==> src/rtl/alu_exec_ctrl.sv <==
// Issue/execute sequencer for an external 8-bit ALU: accepts one instruction at a time,
// drives registered operands through IDLE->DEC->EXE->RET, and writes back result and flags.
module alu_exec_ctrl #(
  parameter int W = 8
) (
  input  logic           clk,
  input  logic           rst,
  input  logic           instr_valid,
  output logic           instr_ready,
  input  logic [W+7:0]   instr,
  output logic [3:0]     alu_opcode,
  output logic [W-1:0]   alu_a,
  output logic [W-1:0]   alu_b,
  input  logic [W-1:0]   alu_result,
  input  logic [2:0]     alu_flag,
  output logic [2:0]     flag_q,
  output logic           retire,
  input  logic [1:0]     dbg_sel,
  output logic [W-1:0]   dbg_data
);

  localparam int NREG = 4;

  typedef enum logic [1:0] {
    IDLE = 2'd0,
    DEC  = 2'd1,
    EXE  = 2'd2,
    RET  = 2'd3
  } state_t;

  state_t         state_q, state_d;
  logic           instr_ready_q, instr_ready_d;
  logic           retire_q, retire_d;
  logic [W+7:0]   instr_lat_q, instr_lat_d;
  logic [3:0]     alu_opcode_q, alu_opcode_d;
  logic [W-1:0]   alu_a_q, alu_a_d;
  logic [W-1:0]   alu_b_q, alu_b_d;
  logic [2:0]     flag_d;
  logic [W-1:0]   regs_q [NREG];
  logic [W-1:0]   regs_d [NREG];

  logic           accept;
  logic [3:0]     op;
  logic [1:0]     rd;
  logic [1:0]     rs;
  logic [W-1:0]   imm;
  logic           is_cmp;

  assign accept = instr_valid & instr_ready_q;
  assign op     = instr_lat_q[W+7:W+4];
  assign rd     = instr_lat_q[W+3:W+2];
  assign rs     = instr_lat_q[W+1:W];
  assign imm    = instr_lat_q[W-1:0];
  assign is_cmp = (op == 4'b0111) || (op == 4'b1111);

  always_comb begin
    // NOTE: every signal gets its hold value first so no path through the case infers a latch.
    state_d       = state_q;
    instr_ready_d = instr_ready_q;
    retire_d      = 1'b0;
    instr_lat_d   = instr_lat_q;
    alu_opcode_d  = alu_opcode_q;
    alu_a_d       = alu_a_q;
    alu_b_d       = alu_b_q;
    flag_d        = flag_q;
    regs_d        = regs_q;

    unique case (state_q)
      IDLE: begin
        if (accept) begin
          state_d       = DEC;
          instr_lat_d   = instr;
          instr_ready_d = 1'b0;
        end else if (!instr_ready_q) begin
          // Only reachable on the first edge after reset release.
          instr_ready_d = 1'b1;
        end
      end
      DEC: begin
        state_d      = EXE;
        alu_opcode_d = op;
        // Operands are read here, before the EXE write, so rd==rs sees the old value.
        case (op)
          4'b0000, 4'b0010: begin
            alu_a_d = regs_q[rs];
            alu_b_d = '0;
          end
          4'b0001, 4'b0011: begin
            alu_a_d = imm;
            alu_b_d = '0;
          end
          4'b0100, 4'b0101, 4'b0110, 4'b0111, 4'b1000, 4'b1010: begin
            alu_a_d = regs_q[rd];
            alu_b_d = regs_q[rs];
          end
          default: begin
            alu_a_d = regs_q[rd];
            alu_b_d = imm;
          end
        endcase
      end
      EXE: begin
        state_d  = RET;
        retire_d = 1'b1;
        flag_d   = alu_flag;
        if (!is_cmp) begin
          regs_d[rd] = alu_result;
        end
      end
      RET: begin
        state_d       = IDLE;
        instr_ready_d = 1'b1;
      end
      default: state_d = IDLE;
    endcase
  end

  // NOTE: state updates use <= so all flops sample the same pre-edge values.
  always_ff @(posedge clk or posedge rst) begin
    if (rst) begin
      state_q       <= IDLE;
      instr_ready_q <= 1'b0;
      retire_q      <= 1'b0;
      instr_lat_q   <= '0;
      alu_opcode_q  <= '0;
      alu_a_q       <= '0;
      alu_b_q       <= '0;
      flag_q        <= '0;
      // NOTE: the register file is architectural state that must read zero after reset,
      // so it is reset like any other flop rather than left as an unreset RAM.
      regs_q        <= '{default: '0};
    end else begin
      state_q       <= state_d;
      instr_ready_q <= instr_ready_d;
      retire_q      <= retire_d;
      instr_lat_q   <= instr_lat_d;
      alu_opcode_q  <= alu_opcode_d;
      alu_a_q       <= alu_a_d;
      alu_b_q       <= alu_b_d;
      flag_q        <= flag_d;
      regs_q        <= regs_d;
    end
  end

  assign instr_ready = instr_ready_q;
  assign retire      = retire_q;
  assign alu_opcode  = alu_opcode_q;
  assign alu_a       = alu_a_q;
  assign alu_b       = alu_b_q;
  assign dbg_data    = regs_q[dbg_sel];

endmodule

==> config.mk <==
export PLATFORM = asap7
export DESIGN_NAME = alu_exec_ctrl
export DESIGN_NICKNAME = d
export VERILOG_FILES = /design/src/rtl/alu_exec_ctrl.sv
export SDC_FILE = /design/constraint.sdc
export NUM_CORES = 1
export LEC_CHECK = 0
export ABC_AREA = 0
export BUFFER_PORTS_ARGS = -buffer_cell BUFx4_ASAP7_75t_R
export CAP_MARGIN = 10
export CELL_PAD_IN_SITES_DETAIL_PLACEMENT = 1
export CELL_PAD_IN_SITES_GLOBAL_PLACEMENT = 1
export CORE_MARGIN = 1
export CORE_UTILIZATION = 47
export CORNER = BC
export CTS_CLUSTER_SIZE = 14
export DETAILED_ROUTE_END_ITERATION = 10
export PLACE_DENSITY = 0.88
export RECOVER_POWER = 25
export SYNTH_ARGS = -nofsm -noshare
export SYNTH_HDL_FRONTEND = slang
export SYNTH_SLANG_ARGS = --single-unit
export TNS_END_PERCENT = 100
==> constraint.sdc <==
# times in ps, capacitances in fF
create_clock -name clk -period 289 [get_ports clk]
set_clock_uncertainty 15 [all_clocks]
set_input_delay 86.7 -clock clk [delete_from_list [all_inputs] [get_ports clk]]
set_output_delay 86.7 -clock clk [all_outputs]
set_load 2 [all_outputs]
# Yosys cells after proc, flatten, opt, wreduce, memory -nomap -nowiden
# Index checks and enable logic that the tools add are counted.
[classes]
addsub = 0
mul = 0
div = 0
magnitude_cmp = 4
eq_ne = 14
shift = 0
n_mux = 19
bitwise_logic = 5
reduce_logical = 11
[ops]
columns = ["operator", "n"]
rows = [
  ["8-bit 2-to-1 mux", 7],
  ["8-bit binary-select mux with 2-bit select", 3],
  ["32-bit bitwise mux", 1],
  ["8-bit case mux with 2 select lines", 2],
  ["8-bit demux with 2-bit select", 1],
  ["4-bit by 3-bit == test with 1-bit output, second input constant", 4],
  ["4-bit == test, second input constant", 3],
  ["3-bit greater-or-equal comparator, second input constant", 3],
  ["2-bit inverter with 3-bit output", 3],
  ["4-bit by 2-bit == test with 1-bit output, second input constant", 2],
  ["2-bit case mux with 4 select lines", 1],
  ["6-bit OR reduction", 1],
  ["2-bit == test, second input constant", 2],
  ["4-bit by 1-bit == test with 1-bit output, second input constant", 1],
  ["4-bit zero test", 1],
  ["2-bit AND reduction", 2],
  ["2-bit OR reduction", 2],
  ["4-bit OR reduction", 1],
  ["3-bit by 1-bit < comparator with 1-bit output, second input constant", 1],
  ["2-bit by 1-bit == test with 1-bit output, second input constant", 1],
  ["2-bit zero test", 1],
  ["1-bit 2-to-1 mux", 2],
  ["2-bit 2-to-1 mux", 1],
  ["2-bit inequality test, second input constant", 1],
  ["6 further kinds", 6],
]
[totals]
regBits = 75
latch_bits = 0
ramBits = 0
mem_bits_ro = 0
inputBits = 32
output_inout_bits = 33
word_cells = 65
n_memories = 0

# Depth between registers and ports, before layout
# Gate-level depths: netlist of the first run.
[logic_depth]
ltp_word = 6
ltp_mapped = 7
depth_no_buf = 4

# Worst setup path after synthesis of the first run
# No wires, ideal clock.
[synth_timing]
kind = "input to output"
startpoint = "in dbg_sel[0]"
endpoint = "out dbg_data[0]"
arrival_time_ps = 170.2
required_time_ps = 187.3
path_slack_ps = 17.1
path_stages = 4
n_path_buf = 1
path_cell_list = "BUFx2 INVx1 OA211x2 AO21x1"
[synth_via]
elab_chain_cells = 4
[synth_rtl]
columns = ["item", "line_no", "source"]
rows = [
  ["start, declared", "18", "input logic [1:0] dbg_sel,"],
  ["2-bit inverter with 3-bit output (implied by the code)", "150", "assign dbg_data = regs_q[dbg_sel];"],
  ["8-bit binary-select mux with 2-bit select", "150", ""],
  ["8-bit 2-to-1 mux (implied by the code) (2 in series)", "150", ""],
  ["end, declared", "19", "output logic [W-1:0] dbg_data"],
]
# No other way between the ends. The select of a mux whose other input is x is not followed.

# Final worst setup path of the first run
[layout_timing]
startpoint = "in dbg_sel[1]"
endpoint = "out dbg_data[4]"
# Same word-level chain as after synthesis.

==> flow_summary.ini, run 1 <==
[synthesis]
synth_ff_type = DFFASRHQNx1
synth_common_cells = 84 x NAND2x1, 75 x DFFASRHQNx1, 71 x OA21x2
seq_area_frac_synth_pct = 43.5
syn_area_um2 = 65.3
async_reset_ff_share_pct = 100
yosysMostFrequentCell = NAND2x1
synth-warning-count = 1
yosys.area.top_type = DFFASRHQNx1
yosysTopAreaCellShare_pct = 43.5
syn_inst = 466
ys_types = 24
synth_area_per_cell_um2 = 0.140
ys_ff_latch = 75
synth_area_leaders = DFFASRHQNx1 44%, NAND2x1 11%, OA21x2 11%

[clock_network]
cts_setup_buffers = 0
clock_latency_ps = 48
clock_path_buffers = 2
clk_pin_slew_ps = 16
cts_tree = built
clkSinkCount = 75
htreeDepth = 3
cts-hold-fix-buffers = 0
clock-root-buffer = BUFx4
numCtsBuffers = 9

[critical_path]
crit_slowest_cell = OA211x2
critPathCaptureType = output pin
cp-start-kind = input port
path_cells = BUFx10 > NAND2x1 > OA211x2 > AO21x1 > BUFx4
r2r_setup_slack_ps = 51
crit_fanout = 32
crit_family = compound AO/OA/AOI/OAI gates
cp.arrival_ps = 186
path_buf_inv = 2
cp.required_ps = 187
max_stage_delay_ps = 26
crit_type = in2out

[power_and_ir_drop]
design_power_total_mw = 2.70
leakage_nw = 38.3
vdd_drop_max_v = 0.00791
cellPowerDensity_nw_per_um2 = 35100

[drt]
wl_um = 1340
wl_m2_um = 540
firstDrtPassIters = 3
top_layer = M5
viasPerCell = 6.63
drtIter0Drc = 77
m3_length_um = 672
remaining_drc_errors = 0
ant_nets = 0
m4WireLength_um = 90
vias = 4541
post_drt_wl_per_cell_um = 1.96

[sta]
max_freq_mhz = 3470
tightest_slew_ps = 126
setup_violations = 0
slew_viol_final = 0
finalCritPeriodShare_pct = 99.7
period_needed_ps = 288
max_slew_margin_pct = 60.5
hold_violations = 0
rsz0062_at_grt = no

[die]
die_w_um = 13.8
std_cell_rows = 43
ioPinCount = 65
die_h_um = 13.8
initial_core_util_pct = 48.0
core-area_um2 = 136
die-area_um2 = 190

[place]
gp_congestion = 0.542
io_buffers = 64
postPlaceCellArea_um2 = 75.0
dp.cells = 670
hpwlAfterDp_um = 1030

[grt]
track_usage_pct = 8.88
grt_pass1_vias = 4406
gr-total-overflow = 0
grt_max_degree = 37
grt_pass1_wl_um = 2200

[run]
drv_cap = 0

[cells_and_area]
fin_nets = 627
fill_cells = 992
layout-drive-gt1-share_pct = 35.7
antennaDiodeCount = 0
stdcell_count = 685
utilization_pct = 56.6
design_area_um2 = 77.0
syn_to_final_growth_pct = 17.9

[hold_path]
hold_class = reg2reg

[run_status]
outcome = finished, final reports clean
==> worst reg2reg max path, delay by kind of cell, from the launching register on <==
kind / cells / stage delay [ps]
simple gates: 3 / 125
flops: 1 / 65
compound gates: 1 / 19
==> path summary, 6_finish.rpt <==
kind | from | endpoint | cells after the start
worst max-delay path | dbg_sel[1] | dbg_data[4] | 5
worst min-delay path | alu_b[1]$_DFFE_PP0P_ | alu_b[1]$_DFFE_PP0P_ | 1
worst max register to register | instr_lat_q[12]$_DFFE_PP0P_ | regs_q[26]$_DFFE_PP0P_ | 4
worst min register to register | alu_b[1]$_DFFE_PP0P_ | alu_b[1]$_DFFE_PP0P_ | 1
max in group asynchronous | rst | regs_q[16]$_DFFE_PP0P_ | 3
min in group asynchronous | rst | flag_q[1]$_DFFE_PP0P_ | 2
==> repair_timing <==
item,4_1_cts,5_1_grt
endpoints found under the hold margin,0,0
endpoints found under the setup margin,8,3
resized for setup,3,1
==> kinds of logic after synthesis <==
family / Yosys count / synth area share [%]
AND/OR/NAND/NOR: 116 / 16.1
flip-flops: 75 / 43.5
AO/OA/AOI/OAI: 182 / 30.5
other: 1 / 0.0670
buffers and inverters: 92 / 9.71
==> per-layer routing <==
layer | up-vias | global-route usage [%]
M7 | - | 0
M6 | 0 | 0
M5 | 0 | 2.42
M4 | 44 | 2.36
M3 | 208 | 17.9
M2 | 2554 | 20.7
M1 | 1735 | -
==> area by class of cell <==
type                            instances  area, um2  area share (%)
Multi-Input combinational cell        298       30.5            39.6
Sequential cell                        75       28.4            36.9
Timing Repair Buffer                   77       7.74            10.1
Tie cell                               75       3.28            4.26
Inverter                               59       2.60            3.37
Tap cell                               86       2.51            3.26
Clock buffer                           15       1.94            2.52
==> metrics by stage <==
stage	setup WS (ps)	hold slack [ps]	TNS, ps
2_1_floorplan	17.1	22.2	0
3_3_place_gp	-9.29	23.5	-51.0
3_5_place_dp	-12.3	23.8	-66.9
4_1_cts	2.17	23.9	0
5_1_grt	0.594	25.5	0
6_report	0.873	23.7	0
==> registers in the layout, summed over array words and instances, names as in the netlist <==
| signal | cells |
|---|---|
| regs_q | 32 |
| instr_lat_q | 16 |
| alu_a | 8 |
| alu_b | 8 |
| alu_opcode | 4 |
| flag_q | 3 |
| state_q | 2 |
| instr_ready | 1 |
| retire | 1 |
==> cells in the final DEF (no fill, tap or decap) <==
cell / instances
AND2x2: 4
OR2x2: 4
NOR3x2: 1
OA31x2: 8
BUFx12: 3
BUFx10: 1
AOI21x1: 2
AO21x1: 45
OAI21x1: 16
NAND2x2: 1
AOI22x1: 8
AND3x1: 1
OA211x2: 32
INVx1: 58
NOR2x1: 16
BUFx8: 1
OR4x1: 1
BUFx3: 11
NAND2x1: 84
BUFx4: 72
DFFASRHQNx1: 75
BUFx2: 4
INVx2: 1
OR5x1: 4
OA21x2: 71
TIEHIx1: 75
==> power breakdown <==
| group | switching, mW | leakage [nW] | internal (mW) |
|---|---|---|---|
| sequential | 0.226 | 9.14 | 0.710 |
| combinational | 0.694 | 27.6 | 0.779 |
| clock | 0.128 | 1.61 | 0.168 |
| total | 1.05 | 38.3 | 1.66 |
Note: power is estimated with default switching activity, not from simulation.
==> inputs of run 2 (changes only) <==
--- a/config.mk
+++ b/config.mk
@@ -11,11 +11,11 @@
 export CELL_PAD_IN_SITES_DETAIL_PLACEMENT = 1
 export CELL_PAD_IN_SITES_GLOBAL_PLACEMENT = 1
 export CORE_MARGIN = 1
-export CORE_UTILIZATION = 47
+export CORE_UTILIZATION = 35
 export CORNER = BC
 export CTS_CLUSTER_SIZE = 14
 export DETAILED_ROUTE_END_ITERATION = 10
-export PLACE_DENSITY = 0.88
+export PLACE_DENSITY = 0.71
 export RECOVER_POWER = 25
 export SYNTH_ARGS = -nofsm -noshare
 export SYNTH_HDL_FRONTEND = slang
==> run 2 against run 1 <==
Effect of this change:
- critical path type unchanged
- cell area rose by 1.3%
- register-to-register slack improved by 4 ps
- highest routed layer unchanged
- critical endpoint unchanged
- combinational power barely moved
- global-route usage fell by 1.6 points
- clock-buffer cell count did not move
- clock power rose by 1%
==> flow_summary.ini, run 2 (synthesis results as in run 1) <==
[critical_path]
cp-start-kind = input port
crit_slowest_cell = OA211x2
crit_type = in2out
max_stage_delay_ps = 25
cp.required_ps = 187
crit_family = buffers and inverters
path_buf_inv = 3
path_cells = BUFx6f > BUFx6f > NAND2x1 > OA211x2 > AO21x1 > BUFx4
crit_fanout = 6
path_common_cell = BUFx6f
critPathCaptureType = output pin
cp.arrival_ps = 184

[drt]
vias = 4570
ant_nets = 0
drtIter0Drc = 108
m4WireLength_um = 80
wl_um = 1430
wl_m2_um = 608
remaining_drc_errors = 0
m3_length_um = 687
post_drt_wl_per_cell_um = 2.03
viasPerCell = 6.51
firstDrtPassIters = 4

[power_and_ir_drop]
vdd_drop_max_v = 0.00600
design_power_total_mw = 2.72
cellPowerDensity_nw_per_um2 = 34800
leakage_nw = 38.9
sw_frac_of_total_pct = 38.8
clock_power_share_pct = 11.0
power.internal_mw = 1.66
p_comb_share_pct = 54.4
power_frac_seq_pct = 34.6
switchingPower_mw = 1.05

[sta]
fin_setup_tns_ps = 0
rsz0062_at_grt = no
period_needed_ps = 286
hold_violations = 0
max_freq_mhz = 3500
tightest_slew_ps = 272
setup_violations = 0
finalCritPeriodShare_pct = 98.9
slew_viol_final = 0
fin_ws_ps = 3.05
max_slew_margin_pct = 15.2

[cells_and_area]
design_area_um2 = 78.0
largest-register = regs_q
final_cell_mix = 84 x NAND2x1, 75 x DFFASRHQNx1, 75 x TIEHIx1
antennaDiodeCount = 0
layout-drive-gt1-share_pct = 36.0
fin_nets = 630
final_common_cell = NAND2x1
stdcell_count = 702
top_regs = regs_q (32), instr_lat_q (16)
syn_to_final_growth_pct = 19.4
largest_reg_flops = 32

[grt]
grt_pass1_vias = 4408
gr-total-overflow = 0
track_usage_pct = 7.29
grt_max_degree = 76
grt_pass1_wl_um = 2250

[place]
hpwlAfterDp_um = 1080
dp.cells = 686
postPlaceCellArea_um2 = 75.8
io_buffers = 64
dp_slack_ps = -6.51
gp_congestion = 0.557

[die]
initial_core_util_pct = 35.5
ioPinCount = 65
die-area_um2 = 245
std_cell_rows = 50
die_h_um = 15.7
die_w_um = 15.7
core-area_um2 = 184

[clock_network]
clock_latency_ps = 47
clk_pin_slew_ps = 16
clock-root-buffer = BUFx4
numCtsBuffers = 9
cts-hold-fix-buffers = 0
clkSinkCount = 75
cts_tree = built
htreeDepth = 3
cts_setup_buffers = 0
clock_path_buffers = 2

[run_status]
outcome = finished, final reports clean

[hold_path]
hold_class = reg2reg

[run]
drv_cap = 0
==> run 2: stage by stage <==
stage | hold slack, ps | utilization [%]
global route | 25.1 | 42.4
CTS | 24.1 | 42.5
floorplan | 22.2 | -
detailed placement | 23.9 | 41.2
finish | 23.7 | 42.4
global placement | 23.7 | 41.2
==> run 2: layout make-up <==
| class | instances | area, um2 |
|---|---|---|
| Multi-Input combinational cell | 298 | 30.5 |
| Fill cell | 1138 | 106 |
| Timing Repair Buffer | 80 | 8.33 |
| Tap cell | 100 | 2.92 |
| Sequential cell | 75 | 28.4 |
| Tie cell | 75 | 3.28 |
| Inverter | 59 | 2.60 |
| Clock buffer | 15 | 1.94 |
==> run 2: what timing repair did <==
item                       CTS  global route
hold endpoints to repair     0             0
resized for setup            6             2
setup endpoints to repair    8             2
cloned                       1             0
==> run 2: metal layers <==
| metal | track usage [%] | part of all wire, % | vias up |
|---|---|---|---|
| M1 | - | - | 1742 |
| M2 | 16.9 | 43 | 2605 |
| M3 | 14.5 | 48 | 172 |
| M4 | 1.61 | 5.6 | 51 |
| M5 | 2.64 | 3.4 | 0 |
| M6 | 0 | 0 | 0 |
| M7 | 0 | 0 | - |
==> run 2: power by group through the flow <==
stage | logic, mW | registers (mW) | clock network (mW)
floorplan | 1.29 | 0.901 | 0
finish | 1.48 | 0.939 | 0.300
global placement | 1.46 | 0.943 | 0
global route | 1.55 | 0.954 | 0.316
detailed placement | 1.48 | 0.950 | 0
CTS | 1.49 | 0.938 | 0.305
==> run 2: worst paths after layout <==
kind	from	cells after the start	slack, ps	to
setup / recovery	dbg_sel[1]	6	3	dbg_data[4]
hold / removal	alu_b[7]$_DFFE_PP0P_	1	24	alu_b[7]$_DFFE_PP0P_
setup reg to reg	instr_lat_q[12]$_DFFE_PP0P_	4	55	regs_q[23]$_DFFE_PP0P_
hold reg to reg	alu_b[7]$_DFFE_PP0P_	1	24	alu_b[7]$_DFFE_PP0P_
max in group asynchronous	rst	3	106	regs_q[31]$_DFFE_PP0P_
min in group asynchronous	rst	3	87	flag_q[2]$_DFFE_PP0P_
==> inputs of run 3 (changes only) <==
--- a/config.mk
+++ b/config.mk
@@ -17,6 +17,8 @@
 export DETAILED_ROUTE_END_ITERATION = 10
 export PLACE_DENSITY = 0.71
 export RECOVER_POWER = 25
+export REMOVE_ABC_BUFFERS = 1
+export SKIP_LAST_GASP = 1
 export SYNTH_ARGS = -nofsm -noshare
 export SYNTH_HDL_FRONTEND = slang
 export SYNTH_SLANG_ARGS = --single-unit
==> run 3 against run 2 <==
Effect of this change:
- critical path type unchanged
- sequential power barely moved
- sequential share of layout area barely moved
- clock-buffer cell count fell by 2
- wire length rose by 3.8%
- non-clock buffer count did not move
- die area did not move
- global-route usage rose by 0.28 points
- power fell by 1.2%
- clock power fell by 9.7%
- flip-flop and latch count did not move
==> flow_summary.ini, run 3 (synthesis results as in run 1) <==
[clock_network]
clock-root-buffer = BUFx4
clock_latency_ps = 48
clkSinkCount = 75
cts-hold-fix-buffers = 0
cts_tree = built
clock_path_buffers = 2
htreeDepth = 3
cts_setup_buffers = 0
clk_pin_slew_ps = 18
numCtsBuffers = 9

[sta]
setup_violations = 0
slew_viol_final = 0
hold_ws_ps = 24.0
rsz0062_at_grt = yes
max_freq_mhz = 3470
hold_violations = 0
period_needed_ps = 288
max_slew_margin_pct = 37.5
finalCritPeriodShare_pct = 99.8
fin_setup_tns_ps = 0
tightest_slew_ps = 200

[drt]
vias = 4595
ant_nets = 0
firstDrtPassIters = 3
post_drt_wl_per_cell_um = 2.11
viasPerCell = 6.54
wl_um = 1480
drtIter0Drc = 107
remaining_drc_errors = 0

[grt]
grt_pass1_vias = 4385
gr-total-overflow = 0
track_usage_pct = 7.57
grt_max_degree = 34
grt_pass1_wl_um = 2320

[run]
drv_cap = 0

[critical_path]
cp.required_ps = 187
r2r_setup_slack_ps = 51
cp-start-kind = input port
crit_fanout = 8
critPathCaptureType = output pin
crit_type = in2out
cp.arrival_ps = 187

[power_and_ir_drop]
power_frac_seq_pct = 34.9
p_comb_share_pct = 55.0
cellPowerDensity_nw_per_um2 = 34400
vdd_drop_max_v = 0.00558
switchingPower_mw = 1.07
clock_power_share_pct = 10.1
leakage_nw = 38.8
design_power_total_mw = 2.68
sw_frac_of_total_pct = 39.8
power.internal_mw = 1.62

[cells_and_area]
layout-drive-gt1-share_pct = 36.2
fin_nets = 630
syn_to_final_growth_pct = 19.3
top_regs = regs_q (32), instr_lat_q (16)
antennaDiodeCount = 0
utilization_pct = 42.4
largest-register = regs_q
largest_reg_flops = 32
final_common_cell = NAND2x1
final_cell_mix = 84 x NAND2x1, 75 x DFFASRHQNx1, 75 x TIEHIx1
fill_cells = 1165
design_area_um2 = 77.9

[place]
gp_congestion = 0.544
io_buffers = 64
hpwlAfterDp_um = 1100
postPlaceCellArea_um2 = 76.0

[run_status]
outcome = finished, final reports clean

[hold_path]
hold_class = reg2reg

[die]
die_w_um = 15.7
ioPinCount = 65
die_h_um = 15.7
die-area_um2 = 245
initial_core_util_pct = 35.5
std_cell_rows = 50
core-area_um2 = 184
[run 3: cell types whose count changed in the layout (fill, tap and decap cells not counted), sizes merged]
cell | before | now
BUF | 95 | 93
INV | 59 | 62
[run 3: path summary, 6_finish.rpt]
path	startpoint	cells past startpoint	endpoint
max	dbg_sel[1]	6	dbg_data[3]
min	alu_b[0]$_DFFE_PP0P_	1	alu_b[0]$_DFFE_PP0P_
max reg2reg	state_q[0]$_DFFE_PP0P_	5	instr_lat_q[10]$_DFFE_PP0P_
min reg2reg	alu_b[0]$_DFFE_PP0P_	1	alu_b[0]$_DFFE_PP0P_
max in group asynchronous	rst	3	regs_q[27]$_DFFE_PP0P_
min in group asynchronous	rst	2	regs_q[6]$_DFFE_PP0P_
[run 3: critical path, stage by stage]
cell and delay, ps:
BUFx6f 12, BUFx12f 15, NAND2x1 6, OA211x2 26, AO21x1 18, BUFx4 20
[run 3: timing repair]
action	CTS	global route
endpoints found under the setup margin	8	3
pin swaps	0	0
gates resized for setup	4	2
[run 3: final cells by class]
cell class | count | area (um2) | area share [%]
Multi-Input combinational cell | 298 | 30.5 | 39.1
Sequential cell | 75 | 28.4 | 36.5
Timing Repair Buffer | 80 | 8.50 | 10.9
Tie cell | 75 | 3.28 | 4.21
Tap cell | 100 | 2.92 | 3.74
Inverter | 59 | 2.60 | 3.33
Clock buffer | 13 | 1.47 | 1.89
Clock inverter | 3 | 0.248 | 0.318
[run 3: power groups by stage]
| stage | registers (mW) | clock network (mW) | logic [mW] |
|---|---|---|---|
| floorplan | 0.975 | 0 | 1.12 |
| global placement | 0.947 | 0 | 1.46 |
| detailed placement | 0.950 | 0 | 1.48 |
| CTS | 0.939 | 0.275 | 1.49 |
| global route | 0.954 | 0.287 | 1.55 |
| finish | 0.936 | 0.271 | 1.48 |
[run 3: per-stage QoR]
stage	setup slack, ps	instances
after floorplan	14.3	507
after global placement	-5.85	687
after detailed placement	-6.90	687
after CTS	1.31	703
after global routing	-0.741	703
final	0.579	703
[run 3: per-layer routing]
metal	wire length (um)	global-route usage (%)	up-vias
M4	89	1.67	48
M6	0	0	0
M1	-	-	1742
M5	57	2.85	0
M3	741	15.2	165
M7	0	0	-
M2	591	17.2	2640
